File: config.mk
export PLATFORM = ihp-sg13g2
export DESIGN_NAME = uart_rx_capture
export DESIGN_NICKNAME = d
export VERILOG_FILES = /design/src/rtl/uart_pkg.sv /design/src/rtl/uart_rx_fifo.sv /design/src/rtl/uart_rx_capture.sv
export SDC_FILE = /design/constraint.sdc
export NUM_CORES = 1
export LEC_CHECK = 0
export ABC_CLOCK_PERIOD_IN_PS = 3100
export CAP_MARGIN = 20
export CELL_PAD_IN_SITES_DETAIL_PLACEMENT = 1
export CELL_PAD_IN_SITES_GLOBAL_PLACEMENT = 2
export CORE_AREA = 35 35 126 218
export DETAILED_ROUTE_END_ITERATION = 10
export DIE_AREA = 0 0 161 253
export DONT_BUFFER_PORTS = 1
export PLACE_DENSITY = 0.75
export SLEW_MARGIN = 20
export SYNTH_ARGS = -nofsm -noshare
export SYNTH_HDL_FRONTEND = slang
export SYNTH_SLANG_ARGS = --single-unit
File: constraint.sdc
create_clock -name sys_clk -period 3.1 [get_ports sys_clk]
set_input_delay 0.155 -clock sys_clk [delete_from_list [all_inputs] [get_ports sys_clk]]
set_output_delay 0.155 -clock sys_clk [all_outputs]
set_load 0.02 [all_outputs]
File: src/rtl/uart_pkg.sv
// Shared UART definitions: receive FSM states, data width and default timing/FIFO
// parameters used by both the receive and transmit sides.
package uart_pkg;

  localparam int UART_DATA_W           = 8;
  localparam int UART_CLKS_PER_BIT_DEF = 16;
  localparam int UART_FIFO_DEPTH_DEF   = 4;

  typedef enum logic [2:0] {
    ST_IDLE,
    ST_START,
    ST_DATA,
    ST_STOP,
    ST_WAIT_IDLE
  } uart_rx_state_e;

endpackage

File: src/rtl/uart_rx_fifo.sv
// Synchronous circular-buffer FIFO with registered storage, combinational head
// output, full/empty flags and an occupancy count.
module uart_rx_fifo
  import uart_pkg::*;
#(
  parameter int DEPTH = UART_FIFO_DEPTH_DEF,
  parameter int WIDTH = UART_DATA_W
) (
  input  logic                     clk,
  input  logic                     rst,
  input  logic                     push,
  input  logic [WIDTH-1:0]         push_data,
  input  logic                     pop,
  output logic [WIDTH-1:0]         head,
  output logic                     full,
  output logic                     empty,
  output logic [$clog2(DEPTH):0]   level
);

  localparam int AW = $clog2(DEPTH);
  localparam int LW = AW + 1;

  logic [WIDTH-1:0] mem [DEPTH];
  logic [AW-1:0]    wr_ptr;
  logic [AW-1:0]    rd_ptr;
  logic [LW-1:0]    count;
  logic             do_push;
  logic             do_pop;

  // A pop frees a slot in the same cycle, so a full FIFO still accepts a push then.
  assign do_pop  = pop & ~empty;
  assign do_push = push & (~full | do_pop);

  assign full  = (count == LW'(DEPTH));
  assign empty = (count == '0);
  assign level = count;
  assign head  = mem[rd_ptr];

  always_ff @(posedge clk) begin
    if (rst) begin
      wr_ptr <= '0;
      rd_ptr <= '0;
      count  <= '0;
      // NOTE: storage is cleared on reset only because the head byte must read
      // zero out of reset; larger buffers would leave the array unreset.
      for (int i = 0; i < DEPTH; i++) begin
        mem[i] <= '0;
      end
    end else begin
      if (do_push) begin
        mem[wr_ptr] <= push_data;
        wr_ptr      <= wr_ptr + 1'b1;
      end
      if (do_pop) begin
        rd_ptr <= rd_ptr + 1'b1;
      end
      case ({do_push, do_pop})
        2'b10:   count <= count + 1'b1;
        2'b01:   count <= count - 1'b1;
        default: count <= count;
      endcase
    end
  end

endmodule

File: src/rtl/uart_rx_capture.sv
// 8N1 UART receiver: input synchronizer, mid-bit sampling FSM and a byte FIFO
// presented on a valid/ready interface with receive, frame and overrun flags.
module uart_rx_capture
  import uart_pkg::*;
#(
  parameter int CLKS_PER_BIT = UART_CLKS_PER_BIT_DEF,
  parameter int FIFO_DEPTH   = UART_FIFO_DEPTH_DEF
) (
  input  logic                          sys_clk,
  input  logic                          sys_rst,
  input  logic                          rxd,
  output logic [UART_DATA_W-1:0]        rx_data,
  output logic                          rx_valid,
  input  logic                          rx_ready,
  output logic                          rx_int,
  output logic                          frame_err,
  output logic                          overrun_err,
  output logic [$clog2(FIFO_DEPTH):0]   fifo_level
);

  localparam int CW = $clog2(CLKS_PER_BIT);
  localparam logic [CW-1:0] HALF_M1 = CW'(CLKS_PER_BIT / 2 - 1);
  localparam logic [CW-1:0] FULL_M1 = CW'(CLKS_PER_BIT - 1);

  logic                   rx_meta;
  logic                   rxs;
  uart_rx_state_e         state, state_n;
  logic [CW-1:0]          cnt, cnt_n;
  logic [2:0]             bit_idx, bit_idx_n;
  logic [UART_DATA_W-1:0] shreg, shreg_n;
  logic                   push;
  logic                   pop;
  logic                   fifo_full;
  logic                   fifo_empty;
  logic                   frame_err_n;
  logic                   overrun_err_n;

  assign pop      = rx_valid & rx_ready;
  assign rx_valid = ~fifo_empty;
  assign rx_int   = rx_valid;

  // Two-flop synchronizer; resets to the idle (mark) level so reset never looks like a start bit.
  always_ff @(posedge sys_clk) begin
    if (sys_rst) begin
      rx_meta <= 1'b1;
      rxs     <= 1'b1;
    end else begin
      // NOTE: non-blocking assignments make each flop capture the previous
      // stage's old value, giving two real register stages.
      rx_meta <= rxd;
      rxs     <= rx_meta;
    end
  end

  always_ff @(posedge sys_clk) begin
    if (sys_rst) begin
      state       <= ST_IDLE;
      cnt         <= '0;
      bit_idx     <= '0;
      shreg       <= '0;
      frame_err   <= 1'b0;
      overrun_err <= 1'b0;
    end else begin
      state       <= state_n;
      cnt         <= cnt_n;
      bit_idx     <= bit_idx_n;
      shreg       <= shreg_n;
      frame_err   <= frame_err_n;
      overrun_err <= overrun_err_n;
    end
  end

  always_comb begin
    // NOTE: every output of this block gets a default first, so no path leaves
    // a signal unassigned and no latch is inferred.
    state_n       = state;
    cnt_n         = cnt + 1'b1;
    bit_idx_n     = bit_idx;
    shreg_n       = shreg;
    push          = 1'b0;
    frame_err_n   = 1'b0;
    overrun_err_n = 1'b0;

    case (state)
      ST_IDLE: begin
        cnt_n = '0;
        if (!rxs) begin
          state_n = ST_START;
        end
      end

      // Re-check the start bit at its midpoint; a high line here was only a glitch.
      ST_START: begin
        if (cnt == HALF_M1) begin
          cnt_n     = '0;
          bit_idx_n = '0;
          state_n   = rxs ? ST_IDLE : ST_DATA;
        end
      end

      ST_DATA: begin
        if (cnt == FULL_M1) begin
          cnt_n   = '0;
          shreg_n = {rxs, shreg[UART_DATA_W-1:1]};
          if (bit_idx == 3'd7) begin
            state_n = ST_STOP;
          end else begin
            bit_idx_n = bit_idx + 1'b1;
          end
        end
      end

      // Leaving at mid-stop-bit gives half a bit of slack for the next start edge.
      ST_STOP: begin
        if (cnt == FULL_M1) begin
          cnt_n = '0;
          if (rxs) begin
            state_n = ST_IDLE;
            if (fifo_full && !pop) begin
              overrun_err_n = 1'b1;
            end else begin
              push = 1'b1;
            end
          end else begin
            frame_err_n = 1'b1;
            state_n     = ST_WAIT_IDLE;
          end
        end
      end

      ST_WAIT_IDLE: begin
        cnt_n = '0;
        if (rxs) begin
          state_n = ST_IDLE;
        end
      end

      default: begin
        cnt_n   = '0;
        state_n = ST_IDLE;
      end
    endcase
  end

  uart_rx_fifo #(
    .DEPTH (FIFO_DEPTH),
    .WIDTH (UART_DATA_W)
  ) u_fifo (
    .clk       (sys_clk),
    .rst       (sys_rst),
    .push      (push),
    .push_data (shreg_n),
    .pop       (pop),
    .head      (rx_data),
    .full      (fifo_full),
    .empty     (fifo_empty),
    .level     (fifo_level)
  );

endmodule

[Word-level counts from Yosys, hierarchy flattened]
Memories as Yosys holds them, arrays and structs flattened. A register that Yosys moved wholly into a read port is not among the register bits.
Cells that the tools add are included.
Storage, ports and cells
  register bits after elaboration: 29
  bits in latches: 0
  bits in writable memories: 32
  memory bits (read-only): 0
  input port bits: 4
  output and inout bits: 15
  logic and storage cells: 91
  memories kept: 1
Memories
  u_fifo.mem: depth 4, width 8, rd ports 1, clocked after Yosys merged registers in 1, write ports 4, line uart_rx_fifo.sv:23  | logic [WIDTH-1:0] mem [DEPTH];
Operators by class
  $add $sub $neg: 6
  $mul: 0
  divide/modulo/power cells: 0
  magnitude comparators: 0
  eq/ne operators: 17
  shift-type cells: 0
  mux-type cells: 35
  bitwise gates (word level): 9
  reductions and logical operators: 12
Operator list (number)
  3-bit 2-to-1 mux: 10
  8-bit 2-to-1 mux: 3
  3-bit one-hot mux with 5 select lines: 1
  2-bit inequality test, second input constant: 7
  1-bit 2-to-1 mux: 12
  3-bit one-hot mux with 2 select lines: 2
  3-bit equality test, second input constant: 3
  2-bit 2-to-1 mux: 4
  4-bit 2-to-1 mux: 2
  4-bit one-hot mux with 2 select lines: 1
  8-bit OR reduction: 1
  3-bit by 1-bit adder with 3-bit output, second input constant: 2
  3-bit by 2-bit equality test with 1-bit output, second input constant: 2
  3-bit logical NOT: 2
  6-bit AND reduction: 1
  1-bit inverter: 5
  2-bit by 1-bit adder with 2-bit output, second input constant: 2
  4-bit by 1-bit adder with 4-bit output, second input constant: 1
  4-bit by 3-bit equality test with 1-bit output, second input constant: 1
  4-bit equality test, second input constant: 1
  4-bit AND reduction: 1
  2-bit nonzero test: 2
  4-bit OR reduction: 1
  1-bit bitwise AND: 3
  other kinds (9): 9

[Longest topological paths before layout]
Gate-level depths: netlist (run 1).
  depth after elaboration: 15
  depth in mapped cells: 8

[Modules after synthesis]
From an unflattened synthesis (run 1), not the netlist that was laid out.
Second synthesis, totals
  cell total of the unflattened synthesis: 322
  area total of the unflattened synthesis: 5858.7 um2
Modules (own cells, without submodules)
  uart_rx_fifo: instances 1, cells each 209, area each 3842.9 um2, sequential area each 2008.5 um2
  uart_rx_capture: instances 1, cells each 113, area each 2015.8 um2, sequential area each 1077.8 um2

[Worst setup path before layout (run 1)]
Ideal clock, no wire load.
  kind: reg-to-reg
  start point: register cnt[3]
  end point: memory u_fifo.mem[2][0] (netlist name)
  data arrival time: 1123 ps
  data required time: 2983 ps
  setup slack: 1860 ps
  cell stages (with the launch flop): 7
  buffers on the path: 1
  clock period less this slack: 1240 ps
  path through: dfrbpq_1 -> nand4_1 -> buf_4 -> nor3_2 -> mux2_2 -> mux2_1 -> and2_1
RTL lines
  start: declaration: line uart_rx_capture.sv:28  | logic [CW-1:0] cnt, cnt_n;
  start signal: assignment: line uart_rx_capture.sv:65  | cnt <= cnt_n;
  end: declaration: line uart_rx_fifo.sv:23

==> flow_summary.yaml, run 1 <==
run_status:
  outcome: "finished, violations left"
  failed_checks: "fanout limit"
placement:
  place.gp.congestion: 0.478
  post_dp_cell_area_um2: 5920
  dp_slack_ps: 1400
  numPortBuffers: 0
  dpl.hpwl_mm: 7.65
  dp_cells: 352
cts:
  clock-sinks: 63
  cts_setup_buffers: 0
  htreeDepth: 4
  cts_buffers: 17
  clkTransAtPathRegs_ps: 30
  cts_tree: "built"
  clockRootBuffer: "buf_8"
  clk_latency_ps: 290
  cts_resized: 0
  cts.path.max_buffers: 2
logic_synthesis:
  synth.avg_cell_area_um2: 18.9
  postSynthCellCount: 296
  syn-cell-area_um2: 5590
  synthDistinctLibCells: 35
  yosysSeqAreaShare: 0.552
  synth-seq-cells: 63
  synth_flop_cell: "dfrbpq_1"
  synth_warnings: 1
routing:
  wl_metal4_um: 38
  wirelength_metal2_mm: 6.43
  ant_nets: 0
  drc: 0
  vias: 2200
  wl_mm: 10.5
  drt-wirelength-per-cell_um: 28.1
  drt_pass1_iterations: 4
  drt_iter0_drc: 94
  vias_per_cell: 5.87
  metal3_length_mm: 4.08
finish:
  fillers: 1084
  diodes: 0
  final_cell_mix: "dfrbpq_1, tiehi, o21ai_1"
  postLayoutCellArea_um2: 6730
  synthToLayoutAreaGrowth_pct: 20.4
  nNetsFinal: 380
  post-route-util: 0.418
  regArea_um2: 3090
  drive_gt1_frac: 0.0720
  multi_input_area_um2: 2230
  fin_cells: 375
timing:
  finalSetupViolations: 0
  finalCriticalPeriod_ps: 1730
  drv_fanout: 1
  fmax_mhz: 577
  drv_slew: 0
  postLayoutSetupSlackWorst_ps: 1370
  rsz0062_at_grt: "no"
  worst_pin_slew_ps: 510
  finalClockSkew_ps: 4.82
  fin_tns_setup_ps: 0
  finalHoldWorstSlack_ps: 63.1
  hold_viol: 0
  fin_crit_sh: 0.559
  relSlewSlack: 0.797
hold_path:
  hold_class: "in -> reg"
  min-delay-start: "sys_rst"
  worstHoldPathCells: 3
  whs_endpoint: "state[1]"
die:
  die_h_um: 253
  start_util: 0.347
  core-area_um2: 16100
  die_w_um: 161
  fp-row-count: 47
  io_pins: 19
  taps: 0
  die_area_um2: 40700
setup_path:
  end_kind: "flip-flop"
  crit_required_ps: 3270
  path_max_fanout: 8
  critPathLaunchType: "flip-flop"
  crit_type: "reg -> reg"
  rrSetupSlack_ps: 1370
  timing.rr.end: "u_fifo.mem[1][6]"
  worstRegToRegCells: 8
  critPathArrivalTime_ps: 1900
  timing.rr.start: "cnt[3]"
global_routing:
  antenna_found_initial: 0
  grt_start_max_net_pins: 22
  grt_pass1_vias: 2282
  grt_pass1_wl_mm: 16.0
  grt_overflow: 0
  grtUsageTotal: 0.0358
power_and_ir_drop:
  p_leak_nw: 591
  cellPowerDensity_nw_per_um2: 325
  irDropWorstVdd_mv: 2.30
  design_power_total_mw: 2.19
run:
  maxCapViolations: 0
[kinds of logic after synthesis]
logic type / share of synthesized area
other: 0.00130
xor gates and xnor gates: 0.0182
muxes: 0.102
AOI/OAI and AO/OA: 0.104
and+or+nand+nor: 0.174
buffers and inverters: 0.0480
DFF: 0.552
[critical path, stage by stage, from the launching register on]
cell and delay (ps):
dfrbpq_1 250, nand4_1 150, buf_1 180, nor2_2 180, and4_1 300, buf_1 190
buf_1 190, o21ai_1 90, a21oi_1 70
[worst max path at each step]
stage / depth (start not counted) / startpoint / to
detailed placement: 8 / cnt[3] / u_fifo.mem[1][6]
global route: 8 / cnt[3] / u_fifo.mem[1][5]
floorplan: 6 / cnt[3] / u_fifo.mem[2][0]
global placement: 8 / cnt[3] / u_fifo.mem[1][6]
CTS: 8 / cnt[3] / u_fifo.mem[1][6]
finish: 8 / cnt[3] / u_fifo.mem[1][6]
[cell type report]
class | count | area share
Timing Repair Buffer | 16 | 0.0199
Multi-Input combinational cell | 202 | 0.331
Inverter | 13 | 0.0105
Clock buffer | 17 | 0.111
Clock inverter | 1 | 0.000808
Sequential cell | 63 | 0.458
Tie cell | 63 | 0.0679
[synthesized netlist by cell type, types with 3 or more instances]
cell type,number,area [µm²]
inv_1,13,70.8
nand2_1,25,181
buf_1,9,65.3
o21ai_1,32,290
nor2_1,29,210
buf_8,3,70.8
mux4_1,8,305
dfrbpq_1,63,3090
xnor2_1,3,43.5
nor4_1,5,54.4
nor2b_1,4,36.3
and4_1,3,43.5
nand4_1,4,43.5
xor2_1,4,58.1
a21oi_1,28,254
mux2_1,7,127
or3_1,4,50.8
and2_1,8,72.6
nand2b_1,4,36.3
buf_4,3,43.5
nand3_1,8,72.6
nor3_1,7,63.5
mux2_2,7,140
[power breakdown]
| group | internal (mW) | total [mW] | switching (mW) |
|---|---|---|---|
| combinational | 0.00537 | 0.0262 | 0.0207 |
| clock | 0.771 | 1.06 | 0.286 |
| sequential | 1.10 | 1.10 | 0.00180 |
| total | 1.88 | 2.19 | 0.308 |
[state kept, by name, summed over array words and instances (netlist names), named ones only]
register       count
u_fifo.level       3
frame_err          1
shreg              8
state              3
u_fifo.rd_ptr      2
rxs                1
u_fifo.mem        32
bit_idx            3
overrun_err        1
cnt                4
u_fifo.wr_ptr      2
rx_meta            1
[metal layers]
layer / track usage / part of all wire / vias up
Metal5: 0 / 0 / -
Metal1: - / - / 1196
Metal4: 0.000107 / 0.0036 / 0
Metal3: 0.0509 / 0.39 / 7
Metal2: 0.0970 / 0.61 / 997
[repair_timing]
action | 4_1_cts | 5_1_grt
endpoints found under the setup margin | 0 | 0
hold endpoints to repair | 22 | 0
hold buffers | 2 | 0
(Power assumes the default switching activity.)
==> run 2: changes to the inputs <==
ABC_CLOCK_PERIOD_IN_PS = 1600   (was 3100)
clock period = 1.6 ns   (was 3.1 ns; I/O delays follow)
==> flow_summary.yaml, run 2 (synthesis results as in run 1) <==
finish:
  largest_registers: "u_fifo.mem: 32 flops, shreg: 8 flops, cnt: 4 flops"
  top_register: "u_fifo.mem"
  diodes: 0
  synthToLayoutAreaGrowth_pct: 23.3
  nNetsFinal: 397
  drive_gt1_frac: 0.0740
  post-route-util: 0.428
  final_cell_mix: "dfrbpq_1, tiehi, o21ai_1"
  largest_reg_flops: 32
routing:
  vias_per_cell: 5.72
  drt_pass1_iterations: 4
  drt_iter0_drc: 75
  drt-wirelength-per-cell_um: 27.3
  drc: 0
  wl_mm: 10.7
  vias: 2242
  ant_nets: 0
die:
  die_w_um: 161
  die_h_um: 253
  fp-row-count: 47
  io_pins: 19
  taps: 0
  core-area_um2: 16100
  die_area_um2: 40700
  start_util: 0.347
setup_path:
  timing.rr.end: "u_fifo.mem[1][1]"
  crit_path_cell_trace: "nand4_1, buf_2, nor2_2, and4_1, buf_1, o21ai_1, a21oi_1"
  path_max_fanout: 8
  end_kind: "flip-flop"
  critPathLaunchType: "flip-flop"
  crit_start: "cnt[1]"
  rrSetupSlack_ps: 200
  slowest_stage: "and4_1"
  cp-endpoint: "u_fifo.mem[1][1]"
  timing.rr.start: "cnt[1]"
  worstRegToRegCells: 7
  crit_required_ps: 1770
  critPathArrivalTime_ps: 1570
  crit_type: "reg -> reg"
  worst_path_largest_cell_delay_ps: 290
cts:
  clk_latency_ps: 300
  clockRootBuffer: "buf_8"
  cts_tree: "built"
  cts_resized: 0
  clkTransAtPathRegs_ps: 30
  cts_buffers: 17
  clock-sinks: 63
  cts.path.max_buffers: 2
  htreeDepth: 4
timing:
  fmax_mhz: 715
  drv_slew: 0
  worst_pin_slew_ps: 458
  drv_fanout: 1
  finalCriticalPeriod_ps: 1400
  fin_crit_sh: 0.874
  rsz0062_at_grt: "no"
  relSlewSlack: 0.817
  postLayoutSetupSlackWorst_ps: 201
  hold_viol: 0
  finalSetupViolations: 0
  fin_tns_setup_ps: 0
  finalClockSkew_ps: 12.5
placement:
  dp_slack_ps: 137
  dpl.hpwl_mm: 7.99
  place.gp.congestion: 0.479
  numPortBuffers: 0
run:
  maxCapViolations: 0
global_routing:
  grtUsageTotal: 0.0374
  antenna_found_initial: 0
  grt_pass1_vias: 2400
  grt_pass1_wl_mm: 16.5
  grt_overflow: 0
  grt_start_max_net_pins: 22
power_and_ir_drop:
  cellPowerDensity_nw_per_um2: 617
  p_leak_nw: 581
  irDropWorstVdd_mv: 4.52
run_status:
  outcome: "finished, violations left"
  failed_checks: "fanout limit"
hold_path:
  hold_class: "in -> reg"
## run 2: cell count changes in the layout (fill, tap and decap cells not counted), sizes merged
cell	previous run	this run
buf	31	46
dlygate4sd3	2	4
## run 2: routing by layer
| layer | vias up | wire [µm] | track usage |
|---|---|---|---|
| Metal1 | 1224 | - | - |
| Metal2 | 1004 | 6620 | 0.106 |
| Metal3 | 14 | 4020 | 0.0498 |
| Metal4 | 0 | 66 | 0.000107 |
| Metal5 | - | 0 | 0 |
## run 2: worst min-delay path by stage
stage	depth (start not counted)	from	end
2_1_floorplan	1	rxd	rx_meta
3_3_place_gp	1	sys_rst	bit_idx[0]
3_5_place_dp	1	sys_rst	bit_idx[0]
4_1_cts	3	rx_ready	u_fifo.level[1]
5_1_grt	3	rx_ready	u_fifo.level[1]
6_report	3	rx_ready	u_fifo.level[2]
## run 2: layout make-up
type / instances / area, µm²
clock inverter: 1 / 5.44
tie: 63 / 457
clock buffer: 17 / 749
multi-input combinational: 202 / 2230
sequential: 63 / 3090
inverter: 13 / 70.8
fill: 1087 / 9220
timing repair buffer: 33 / 294
## run 2: metrics by stage
step | cell area (µm²) | instances | power [mW] | hold slack (ps)
6_report | 6890 | 392 | 4.25 | 5.93
5_1_grt | 6890 | 392 | 4.38 | 26.1
4_1_cts | 6850 | 387 | 4.29 | 2.75
3_5_place_dp | 6030 | 365 | 2.20 | 157
3_3_place_gp | 6030 | 365 | 2.20 | 150
2_1_floorplan | 6040 | 358 | 2.19 | 185
## run 2: repair_timing
action,CTS,global route
setup endpoints to repair,0,4
setup buffers,0,2
hold endpoints to repair,22,0
hold buffers,4,0
## run 2: power by group
group | switching (mW) | internal, mW | total [mW]
Combinational | 0.0449 | 0.0147 | 0.0597
Sequential | 0.00176 | 2.13 | 2.14
Clock | 0.563 | 1.49 | 2.06
## run 2: critical path: cells and delay by family, from the launching register on
| kind | cells | cell delay [ps] |
|---|---|---|
| simple gates | 3 | 550 |
| buf+inv | 2 | 340 |
| flops | 1 | 220 |
| compound gates | 2 | 170 |
